--- config.mk ---
export PLATFORM = ihp-sg13g2
export DESIGN_NAME = ifetch
export DESIGN_NICKNAME = d
export VERILOG_FILES = /design/src/rtl/ecu_pkg.sv /design/src/rtl/ifetch.sv
export SDC_FILE = /design/constraint.sdc
export NUM_CORES = 1
export LEC_CHECK = 0
export BUFFER_PORTS_ARGS = -buffer_cell sg13g2_buf_2
export CAP_MARGIN = 10
export CELL_PAD_IN_SITES_DETAIL_PLACEMENT = 0
export CELL_PAD_IN_SITES_GLOBAL_PLACEMENT = 1
export CORE_MARGIN = 18
export CORE_UTILIZATION = 39
export DETAILED_ROUTE_END_ITERATION = 12
export PLACE_DENSITY_LB_ADDON = 0.1
export SYNTH_ARGS = -nofsm -noshare
export SYNTH_HDL_FRONTEND = slang
export SYNTH_SLANG_ARGS = --single-unit
--- constraint.sdc ---
create_clock -name clk -period 2 [get_ports clk]
set_clock_uncertainty 0.1 [all_clocks]
set_input_delay 0.1 -clock clk [delete_from_list [all_inputs] [get_ports clk]]
set_output_delay 0.1 -clock clk [all_outputs]
set_load 0.005 [all_outputs]
--- src/rtl/ecu_pkg.sv ---
// Shared ECU definitions: bus widths, fetch FSM states and opcode length decode.
package ecu_pkg;

  localparam int AW_DEF = 16;
  localparam int DW_DEF = 8;

  typedef enum logic [1:0] {
    IDLE = 2'd0,
    REQ  = 2'd1,
    INC  = 2'd2,
    HOLD = 2'd3
  } state_e;

  // Instruction length in bytes from the top two opcode bits.
  function automatic logic [1:0] op_len(input logic [1:0] op_hi);
    logic [1:0] len;
    case (op_hi)
      2'b00:   len = 2'd1;
      2'b01:   len = 2'd2;
      default: len = 2'd3;
    endcase
    return len;
  endfunction

endpackage

--- src/rtl/ifetch.sv ---
// Instruction fetch sequencer: drives the PC/memory read handshake byte by byte
// and hands an assembled instruction to decode over a valid/ready handshake.
module ifetch
  import ecu_pkg::*;
#(
  parameter int AW = AW_DEF,
  parameter int DW = DW_DEF
) (
  input  logic            clk,
  input  logic            rst,
  input  logic            run,
  input  logic            flush,
  input  logic [AW-1:0]   ai,
  output logic            pc_oe,
  output logic            pc_ini,
  output logic [AW-1:0]   mem_addr,
  output logic            mem_rd,
  input  logic            mem_ack,
  input  logic [DW-1:0]   mem_data,
  output logic [3*DW-1:0] ir,
  output logic [1:0]      ir_len,
  output logic            ir_valid,
  input  logic            ir_ready
);

  state_e          state_q, state_d;
  logic [1:0]      cnt_q, cnt_d;
  logic [3*DW-1:0] ir_q, ir_d;
  logic [1:0]      ir_len_q, ir_len_d;

  always_comb begin
    state_d  = state_q;
    cnt_d    = cnt_q;
    ir_d     = ir_q;
    ir_len_d = ir_len_q;
    if (flush) begin
      // PC is being reloaded: drop any partial instruction.
      state_d  = IDLE;
      cnt_d    = '0;
      ir_d     = '0;
      ir_len_d = '0;
    end else begin
      case (state_q)
        IDLE: begin
          if (run) begin
            state_d = REQ;
            cnt_d   = '0;
            ir_d    = '0;
          end
        end
        REQ: begin
          if (mem_ack) begin
            for (int i = 0; i < 3; i++) begin
              if (cnt_q == 2'(i)) ir_d[i*DW +: DW] = mem_data;
            end
            if (cnt_q == 2'd0) ir_len_d = op_len(mem_data[DW-1 -: 2]);
            cnt_d   = cnt_q + 2'd1;
            state_d = INC;
          end
        end
        INC: begin
          state_d = (cnt_q == ir_len_q) ? HOLD : REQ;
        end
        HOLD: begin
          if (ir_ready) begin
            state_d = run ? REQ : IDLE;
            cnt_d   = '0;
            ir_d    = '0;
          end
        end
        default: state_d = IDLE;
      endcase
    end
  end

  always_ff @(posedge clk or posedge rst) begin
    if (rst) begin
      state_q  <= IDLE;
      cnt_q    <= '0;
      ir_q     <= '0;
      ir_len_q <= '0;
    end else begin
      state_q  <= state_d;
      cnt_q    <= cnt_d;
      ir_q     <= ir_d;
      ir_len_q <= ir_len_d;
    end
  end

  // Strobes are suppressed in a flush cycle so no byte or increment escapes.
  assign pc_oe    = (state_q == REQ) || (state_q == INC);
  assign mem_rd   = (state_q == REQ) && !flush;
  assign pc_ini   = (state_q == INC) && !flush;
  assign ir_valid = (state_q == HOLD) && !flush;
  assign mem_addr = (state_q == REQ) ? ai : '0;
  assign ir       = ir_q;
  assign ir_len   = ir_len_q;

endmodule

==> flow_summary.toml, run 1 <==
[outcome]
outcome = "finished, final reports clean"

[logic_synthesis]
ys_seq_elements = 30
syn-num-nets = 211
netlist_area_mm2 = 0.00279
synth.avg_cell_area_um2 = 15.4
ys_warn_count = 1
yosysUniqueCellTypes = 25
syn_inst = 181
yosysSeqAreaShare_pct = 52.6

[layout]
nets = 309
final_util_pct = 53.8
diodes = 0
fillCellCount = 424
final_cells = 279
final_cell_area_mm2 = 0.00376
drive_above_1_share_pct = 32.3
layout_common_cells = "buf_2 (75), dfrbpq_1 (30), inv_1 (29)"
final_common_cell = "buf_2"
area_growth_pct = 34.5

[power]
p_leak_nw = 219
p_comb_share_pct = 11.7
ir_drop_uv = 2520
seqPwrFrac_pct = 64.9
intPower_mw = 1.07
p_sw_mw = 0.224
power_mw = 1.30
swShare_pct = 17.3
clock_power_share_pct = 23.4
power_density_mw_per_mm2 = 346

[timing]
rsz0062_at_grt = "false"
slew_headroom_pct = 82.4
fin_ws_ps = 579
hold_viol = 0
setup_viol = 0
fin_crit_ps = 1420
tns_ps = 0
finalCritPeriodShare_pct = 71.1
worst_pin_slew_ps = 440
whs_ps = 5.73
drv_fanout = 0
final_max_slew_viol_count = 0
max_freq_ghz = 0.704

[clocking]
post_cts_resized = 0
clk_latency_ps = 220
clkSinkCount = 30
cts_tree = "built"
ctsRootBufferMaster = "buf_4"
cts_hold_buf = 9
worst_setup_hold_path_clk_slew_ps = 40
postCtsSetupRepairBufs = 0
clockBufferDepth = 2
cts_buffers = 9
h-tree-depth = 3

[worst_hold_path]
hp-class = "primary input to flip-flop"
min_from = "run"

[worst_setup_path]
cp_num_buf_inv = 0
path_class = "flip-flop to flip-flop"
arrival_ps = 1400
cp.required_ps = 1980
cp_max_fo = 8
regToRegStartpoint = "state_q[0]$_DFFE_PP0P_"
path_cells = "mux2_1, a221oi_1, a21oi_2, o21ai_1"
slowest_stage = "a221oi_1"
critPathTopFamily = "compound AO/OA/AOI/OAI gates"
startpoint = "state_q[0]$_DFFE_PP0P_"
max_stage_delay_ps = 390
endpoint_kind = "flip-flop"
startpoint_type = "flip-flop"

[routing]
vias = 1456
route.detailed.drc = 0
drtIter0Drc = 62
final_antenna_net_count = 0
wl_um = 6820
wl_per_cell_um = 24.4
via_per_inst = 5.22
drt-pass1-iter-count = 5

[die]
core_area_mm2 = 0.00699
n_tap_cell = 0
boundaryPins = 76
die_h_um = 121
rows = 22
die_width_um = 121
start_util_pct = 40.0
dieArea_mm2 = 0.0145

[grt]
grt_overflow = 0
grt_max_degree = 9
grt_pass1_wl_um = 10200
grt_util_all_layers_pct = 6.62
antenna_found_initial = 0
grt_pass1_vias = 1532

[placement]
routabilityCongestion = 0.492
placed_area_mm2 = 0.00347
port_buffers = 75
place_ws_ps = 590
placed_cells = 259
hpwl_um = 5360

[run]
drv_cap = 0
path summary, 6_finish.rpt:
kind	end	slack [ps]	depth (start not counted)
max	ir[11]$_DFFE_PP0P_	580	4
min	state_q[0]$_DFFE_PP0P_	6	3
max reg2reg	ir[11]$_DFFE_PP0P_	580	4
min reg2reg	ir[7]$_DFFE_PP0P_	200	2
max in group asynchronous	ir[0]$_DFFE_PP0P_	1220	4
min in group asynchronous	ir_len[1]$_DFFE_PP0P_	100	2
synth_stat cells (all sizes together):
cell / instances / area, um^2
mux2: 3 / 54.4
nor2: 8 / 68.9
or2: 2 / 18.1
inv: 27 / 147
xor2: 2 / 29.0
o21ai: 26 / 236
a21oi: 4 / 41.7
nor3: 6 / 54.4
dfrbpq: 30 / 1470
buf: 7 / 78.0
nand2: 27 / 196
a21o: 1 / 12.7
nand4: 4 / 43.5
nor4: 4 / 54.4
nor2b: 4 / 36.3
a221oi: 2 / 29.0
nand2b: 7 / 68.9
and2: 17 / 154
layer usage:
layer,GRT usage [%],wire length (um)
Metal2,17.9,4030
Metal3,9.61,2690
Metal4,0,98
Metal5,0,0
layout make-up:
type                            instances  area (um^2)  share of cell area [%]
Clock inverter                          2         10.9                   0.290
Inverter                               27          147                    3.91
Timing Repair Buffer                   94          900                    24.0
Multi-Input combinational cell        117         1100                    29.2
Sequential cell                        30         1470                    39.1
Clock buffer                            9          131                    3.48
power by group through the flow:
| stage | logic, mW | registers, mW | clock network (mW) |
|---|---|---|---|
| floorplan | 0.0781 | 0.847 | 0 |
| global placement | 0.142 | 0.851 | 0 |
| detailed placement | 0.142 | 0.851 | 0 |
| global route | 0.167 | 0.844 | 0.337 |
| finish | 0.151 | 0.843 | 0.304 |
| CTS | 0.153 | 0.843 | 0.313 |
tightest hold or removal path: stages:
cell	delay (ps)
buf_2	70
nor2b_1	50
a221oi_1	70
cells by family after synthesis:
logic type,after synthesis,share of synthesized area [%]
AOI/OAI and AO/OA,33,11.4
xor gates and xnor gates,2,1.04
buffers and inverters,34,8.06
DFF,30,52.6
muxes,3,1.95
and+or+nand+nor,79,24.9
state kept, by name, indices dropped and copies added, names as in the netlist:
name	cells
ir_len	2
cnt_q	2
state_q	2
ir	24
(Power assumes the default switching activity.)
==> run 2: changes to the inputs <==
--- a/config.mk
+++ b/config.mk
@@ -9,8 +9,9 @@
 export CAP_MARGIN = 10
 export CELL_PAD_IN_SITES_DETAIL_PLACEMENT = 0
 export CELL_PAD_IN_SITES_GLOBAL_PLACEMENT = 1
+export CORE_ASPECT_RATIO = 2
 export CORE_MARGIN = 18
-export CORE_UTILIZATION = 39
+export CORE_UTILIZATION = 33
 export DETAILED_ROUTE_END_ITERATION = 12
 export PLACE_DENSITY_LB_ADDON = 0.1
 export SYNTH_ARGS = -nofsm -noshare
==> constraint.sdc (replaced) <==
create_clock -name clk -period 1.3 [get_ports clk]
set_clock_uncertainty 0.1 [all_clocks]
set_input_delay 0.065 -clock clk [delete_from_list [all_inputs] [get_ports clk]]
set_output_delay 0.065 -clock clk [all_outputs]
set_load 0.005 [all_outputs]
==> flow_summary.toml, run 2 (synthesis results as in run 1) <==
[power]
seqPwrFrac_pct = 64.0
swShare_pct = 18.0
p_comb_share_pct = 12.1
power_density_mw_per_mm2 = 528
p_sw_mw = 0.364
ir_drop_uv = 2310
p_leak_nw = 296
clock_power_share_pct = 23.8
intPower_mw = 1.66

[timing]
slew_headroom_pct = 88.4
worst_pin_slew_ps = 290
finalCritPeriodShare_pct = 91.7
tns_ps = 0
rsz0062_at_grt = "false"
hold_viol = 0
max_freq_ghz = 0.839
final_max_slew_viol_count = 0
setup_viol = 0
fin_crit_ps = 1190
drv_fanout = 0

[clocking]
h-tree-depth = 3
ctsRootBufferMaster = "buf_4"
cts_tree = "built"
postCtsSetupRepairBufs = 0
worst_setup_hold_path_clk_slew_ps = 40
clk_latency_ps = 220
clkSinkCount = 30
cts_buffers = 9
clockBufferDepth = 2

[grt]
grt_pass1_vias = 1597
grt_pass1_wl_um = 11000
grt_max_degree = 9
grt_overflow = 0
antenna_found_initial = 0
grt_util_all_layers_pct = 6.23

[worst_setup_path]
cp_num_buf_inv = 1
path_cells = "mux2_1, a221oi_1, buf_2, a21oi_2, o21ai_1"
cp_max_fo = 8
startpoint_type = "flip-flop"
slowest_stage = "dfrbpq_2"
endpoint_kind = "flip-flop"
path_class = "flip-flop to flip-flop"
cp.required_ps = 1280
startpoint = "state_q[0]$_DFFE_PP0P_"
regToRegStartpoint = "state_q[0]$_DFFE_PP0P_"
arrival_ps = 1180
critPathTopFamily = "compound AO/OA/AOI/OAI gates"
max_stage_delay_ps = 240

[routing]
wl_per_cell_um = 25.1
wl_um = 7170
routedLengthmetal2_um = 4080
wl_metal4_um = 39
route.detailed.drc = 0
dr_wl_metal3_um = 3050
final_antenna_net_count = 0
drtIter0Drc = 68
drt-pass1-iter-count = 4
via_per_inst = 5.18
vias = 1482

[placement]
port_buffers = 75
placed_cells = 266
placed_area_mm2 = 0.00354
hpwl_um = 5960
routabilityCongestion = 0.588

[die]
n_tap_cell = 0
rows = 34
die_width_um = 101
core_area_mm2 = 0.00833
boundaryPins = 76
start_util_pct = 33.5
die_h_um = 166
dieArea_mm2 = 0.0168

[layout]
diodes = 0
final_common_cell = "buf_2"
layout_common_cells = "buf_2 (76), inv_1 (29), dfrbpq_1 (29)"
largest_reg_flops = 24
final_cell_area_mm2 = 0.00384
final_util_pct = 46.1
area_growth_pct = 37.4
drive_above_1_share_pct = 33.2
final_cells = 286
nets = 316

[run]
drv_cap = 0

[worst_hold_path]
min_from = "ir_ready"
hp-class = "primary input to flip-flop"

[outcome]
outcome = "finished, final reports clean"
==> run 2: worst register-to-register path, delay by kind of cell, from the launching register on <==
family	cells	stage delay [ps]
DFF	1	240
muxes	1	180
AOI/OAI and AO/OA	3	370
buffers and inverters	1	160
==> run 2: cell type report <==
| class | instances | area, um^2 |
|---|---|---|
| sequential | 30 | 1470 |
| multi-input combinational | 117 | 1110 |
| clock inverter | 2 | 10.9 |
| fill | 534 | 4490 |
| inverter | 27 | 147 |
| clock buffer | 9 | 131 |
| timing repair buffer | 101 | 969 |
==> run 2: final timing paths <==
kind / endpoint / slack [ps] / depth (start not counted)
setup / recovery: ir[15]$_DFFE_PP0P_ / 110 / 5
min in group asynchronous: ir[18]$_DFFE_PP0P_ / 110 / 2
max in group asynchronous: ir[7]$_DFFE_PP0P_ / 690 / 3
hold reg to reg: ir[2]$_DFFE_PP0P_ / 200 / 2
setup reg to reg: ir[15]$_DFFE_PP0P_ / 110 / 5
hold / removal: state_q[0]$_DFFE_PP0P_ / 4 / 3
==> run 2: timing repair <==
action,in CTS,in global routing
hold buffers,9,0
endpoints found under the hold margin,24,0
resized for setup,1,2
setup endpoints to repair,10,14
==> run 2: power groups by stage <==
| stage | registers (mW) | logic (mW) | clock network (mW) |
|---|---|---|---|
| 2_1_floorplan | 1.30 | 0.120 | 0 |
| 3_3_place_gp | 1.31 | 0.232 | 0 |
| 3_5_place_dp | 1.31 | 0.231 | 0 |
| 4_1_cts | 1.30 | 0.249 | 0.493 |
| 5_1_grt | 1.30 | 0.272 | 0.528 |
| 6_report | 1.30 | 0.246 | 0.483 |
==> run 2: routing by layer <==
layer	track usage, %	vias up	share of wire [%]
Metal1	-	817	-
Metal2	17.5	653	57
Metal3	8.61	12	43
Metal4	0	0	0.54
Metal5	0	-	0
==> run 2: per-stage QoR <==
step | power, mW | setup WS, ps | hold WS [ps]
floorplan | 1.42 | 222 | 60.6
global placement | 1.54 | 107 | 145
detailed placement | 1.54 | 71.8 | 148
CTS | 2.04 | 49.7 | 1.00
global route | 2.10 | 3.95 | 12.7
finish | 2.03 | 108 | 3.65
==> run 3: changes to the inputs <==
--- a/config.mk
+++ b/config.mk
@@ -9,9 +9,8 @@
 export CAP_MARGIN = 10
 export CELL_PAD_IN_SITES_DETAIL_PLACEMENT = 0
 export CELL_PAD_IN_SITES_GLOBAL_PLACEMENT = 1
-export CORE_ASPECT_RATIO = 2
 export CORE_MARGIN = 18
-export CORE_UTILIZATION = 33
+export CORE_UTILIZATION = 39
 export DETAILED_ROUTE_END_ITERATION = 12
 export PLACE_DENSITY_LB_ADDON = 0.1
 export SYNTH_ARGS = -nofsm -noshare
==> constraint.sdc (replaced) <==
create_clock -name clk -period 1.53 [get_ports clk]
set_clock_uncertainty 0.1 [all_clocks]
set_input_delay 0.0765 -clock clk [delete_from_list [all_inputs] [get_ports clk]]
set_output_delay 0.0765 -clock clk [all_outputs]
set_load 0.005 [all_outputs]
==> flow_summary.toml, run 3 (synthesis results as in run 1) <==
[outcome]
outcome = "finished, final reports clean"

[worst_setup_path]
slowest_stage = "dfrbpq_1"
r2r_cells = 5
startpoint_type = "flip-flop"
path_cells = "mux2_1, a221oi_1, buf_1, a21oi_2, o21ai_1"
regToRegStartpoint = "state_q[0]$_DFFE_PP0P_"
timing.rr.end = "ir[8]$_DFFE_PP0P_"
cp.required_ps = 1510
cp_num_buf_inv = 1
endpoint_kind = "flip-flop"
r2r_setup_slack_ps = 220
path_class = "flip-flop to flip-flop"
arrival_ps = 1290
critPathTopFamily = "compound AO/OA/AOI/OAI gates"
max_stage_delay_ps = 260
cp_max_fo = 8

[clocking]
clkSinkCount = 30
ctsRootBufferMaster = "buf_4"
cts_buffers = 9
clockBufferDepth = 2
clk_latency_ps = 220
h-tree-depth = 3
post_cts_resized = 0
cts_tree = "built"
worst_setup_hold_path_clk_slew_ps = 40

[power]
p_leak_nw = 218
swShare_pct = 17.6
power_density_mw_per_mm2 = 454
p_sw_mw = 0.300
p_comb_share_pct = 11.6
seqPwrFrac_pct = 64.6
ir_drop_uv = 4520
clock_power_share_pct = 23.8
intPower_mw = 1.40

[layout]
diodes = 0
layout_common_cells = "buf_2 (75), dfrbpq_1 (30), inv_1 (29)"
area_growth_pct = 34.5
largest_reg_flops = 24
nets = 309
drive_above_1_share_pct = 32.3
final_common_cell = "buf_2"

[timing]
worst_pin_slew_ps = 404
final_max_slew_viol_count = 0
slew_headroom_pct = 83.9
drv_fanout = 0
setup_viol = 0
whs_ps = 23.1
fin_crit_ps = 1310
max_freq_ghz = 0.766
hold_viol = 0
tns_ps = 0
rsz0062_at_grt = "false"
finalCritPeriodShare_pct = 85.4

[grt]
antenna_found_initial = 0
grt_pass1_wl_um = 10400
grt_overflow = 0
grt_util_all_layers_pct = 6.67
grt_pass1_vias = 1600
grt_max_degree = 9

[die]
boundaryPins = 76
rows = 22
die_width_um = 121
core_area_mm2 = 0.00699
n_tap_cell = 0
dieArea_mm2 = 0.0145
die_h_um = 121
start_util_pct = 40.0

[routing]
route.detailed.drc = 0
drt-pass1-iter-count = 4
wl_um = 6670
final_antenna_net_count = 0
via_per_inst = 5.28
vias = 1473
wl_per_cell_um = 23.9
drtIter0Drc = 78

[worst_hold_path]
hp-class = "primary input to flip-flop"
min_from = "ir_ready"
holdPathStages = 3
hold_end = "state_q[0]$_DFFE_PP0P_"

[placement]
port_buffers = 75
routabilityCongestion = 0.493
hpwl_um = 5310

[run]
drv_cap = 0
[run 3: changes by cell type in the layout (fill, tap and decap cells not counted)]
| cell | before | now |
|---|---|---|
| buf_1 | 15 | 10 |
| buf_2 | 76 | 75 |
| buf_8 | 1 | 0 |
| dfrbpq_1 | 29 | 30 |
| dfrbpq_2 | 1 | 0 |
| nand2b_1 | 5 | 6 |
| nand2b_2 | 2 | 1 |
| nor2b_1 | 3 | 4 |
| nor2b_2 | 1 | 0 |
[run 3: how the worst max path moves through the flow]
stage                                start            endpoint  slack, ps  cells past startpoint
floorplan           state_q[0]$_DFFE_PP0P_  ir[10]$_DFFE_PP0P_        450                      6
finish              state_q[0]$_DFFE_PP0P_   ir[8]$_DFFE_PP0P_        220                      5
global placement    state_q[0]$_DFFE_PP0P_  ir[10]$_DFFE_PP0P_        280                      5
detailed placement  state_q[0]$_DFFE_PP0P_   ir[8]$_DFFE_PP0P_        240                      5
CTS                 state_q[0]$_DFFE_PP0P_   ir[8]$_DFFE_PP0P_        230                      5
global route        state_q[0]$_DFFE_PP0P_  ir[12]$_DFFE_PP0P_         90                      5
[run 3: metrics by stage]
stage | setup WS [ps] | area, um^2 | std cells | util (%) | power (mW)
after floorplan | 452 | 2790 | 181 | - | 1.21
after global placement | 282 | 3470 | 259 | 49.6 | 1.30
after detailed placement | 240 | 3470 | 259 | 49.6 | 1.30
after CTS | 229 | 3760 | 279 | 53.8 | 1.71
after global routing | 93.9 | 3760 | 279 | 53.8 | 1.77
final | 224 | 3760 | 279 | 53.8 | 1.70
[run 3: what timing repair did]
item	in CTS	in global routing
hold buffers	9	0
hold endpoints to repair	24	0
setup buffers	0	0
[run 3: layer usage]
layer   global-route usage, %  up-vias  part of all wire [%]  wire [um]
Metal1                      -      800                     -          -
Metal2                   17.4      663                    57       3820
Metal3                   10.1       10                    42       2800
Metal4                      0        0                  0.78         52
Metal5                      0        -                     0          0
[run 3: power by group through the flow]
stage | Combinational [mW] | Clock, mW | Sequential, mW
after global placement | 0.185 | 0 | 1.11
after global routing | 0.219 | 0.444 | 1.10
final | 0.197 | 0.405 | 1.10
after floorplan | 0.102 | 0 | 1.11
after CTS | 0.199 | 0.413 | 1.10
after detailed placement | 0.185 | 0 | 1.11
[run 3: worst register-to-register path: cells and delay by family (launching register included)]
kind                   cells  stage delay [ps]
AOI/OAI and AO/OA          3              430
DFF                        1              260
buffers and inverters      1              190
muxes                      1              190
[run 3: cell type report]
class | count | area, um^2
clock buffer | 9 | 131
clock inverter | 2 | 10.9
fill | 429 | 3230
inverter | 27 | 147
multi-input combinational | 117 | 1100
sequential | 30 | 1470
timing repair buffer | 94 | 900
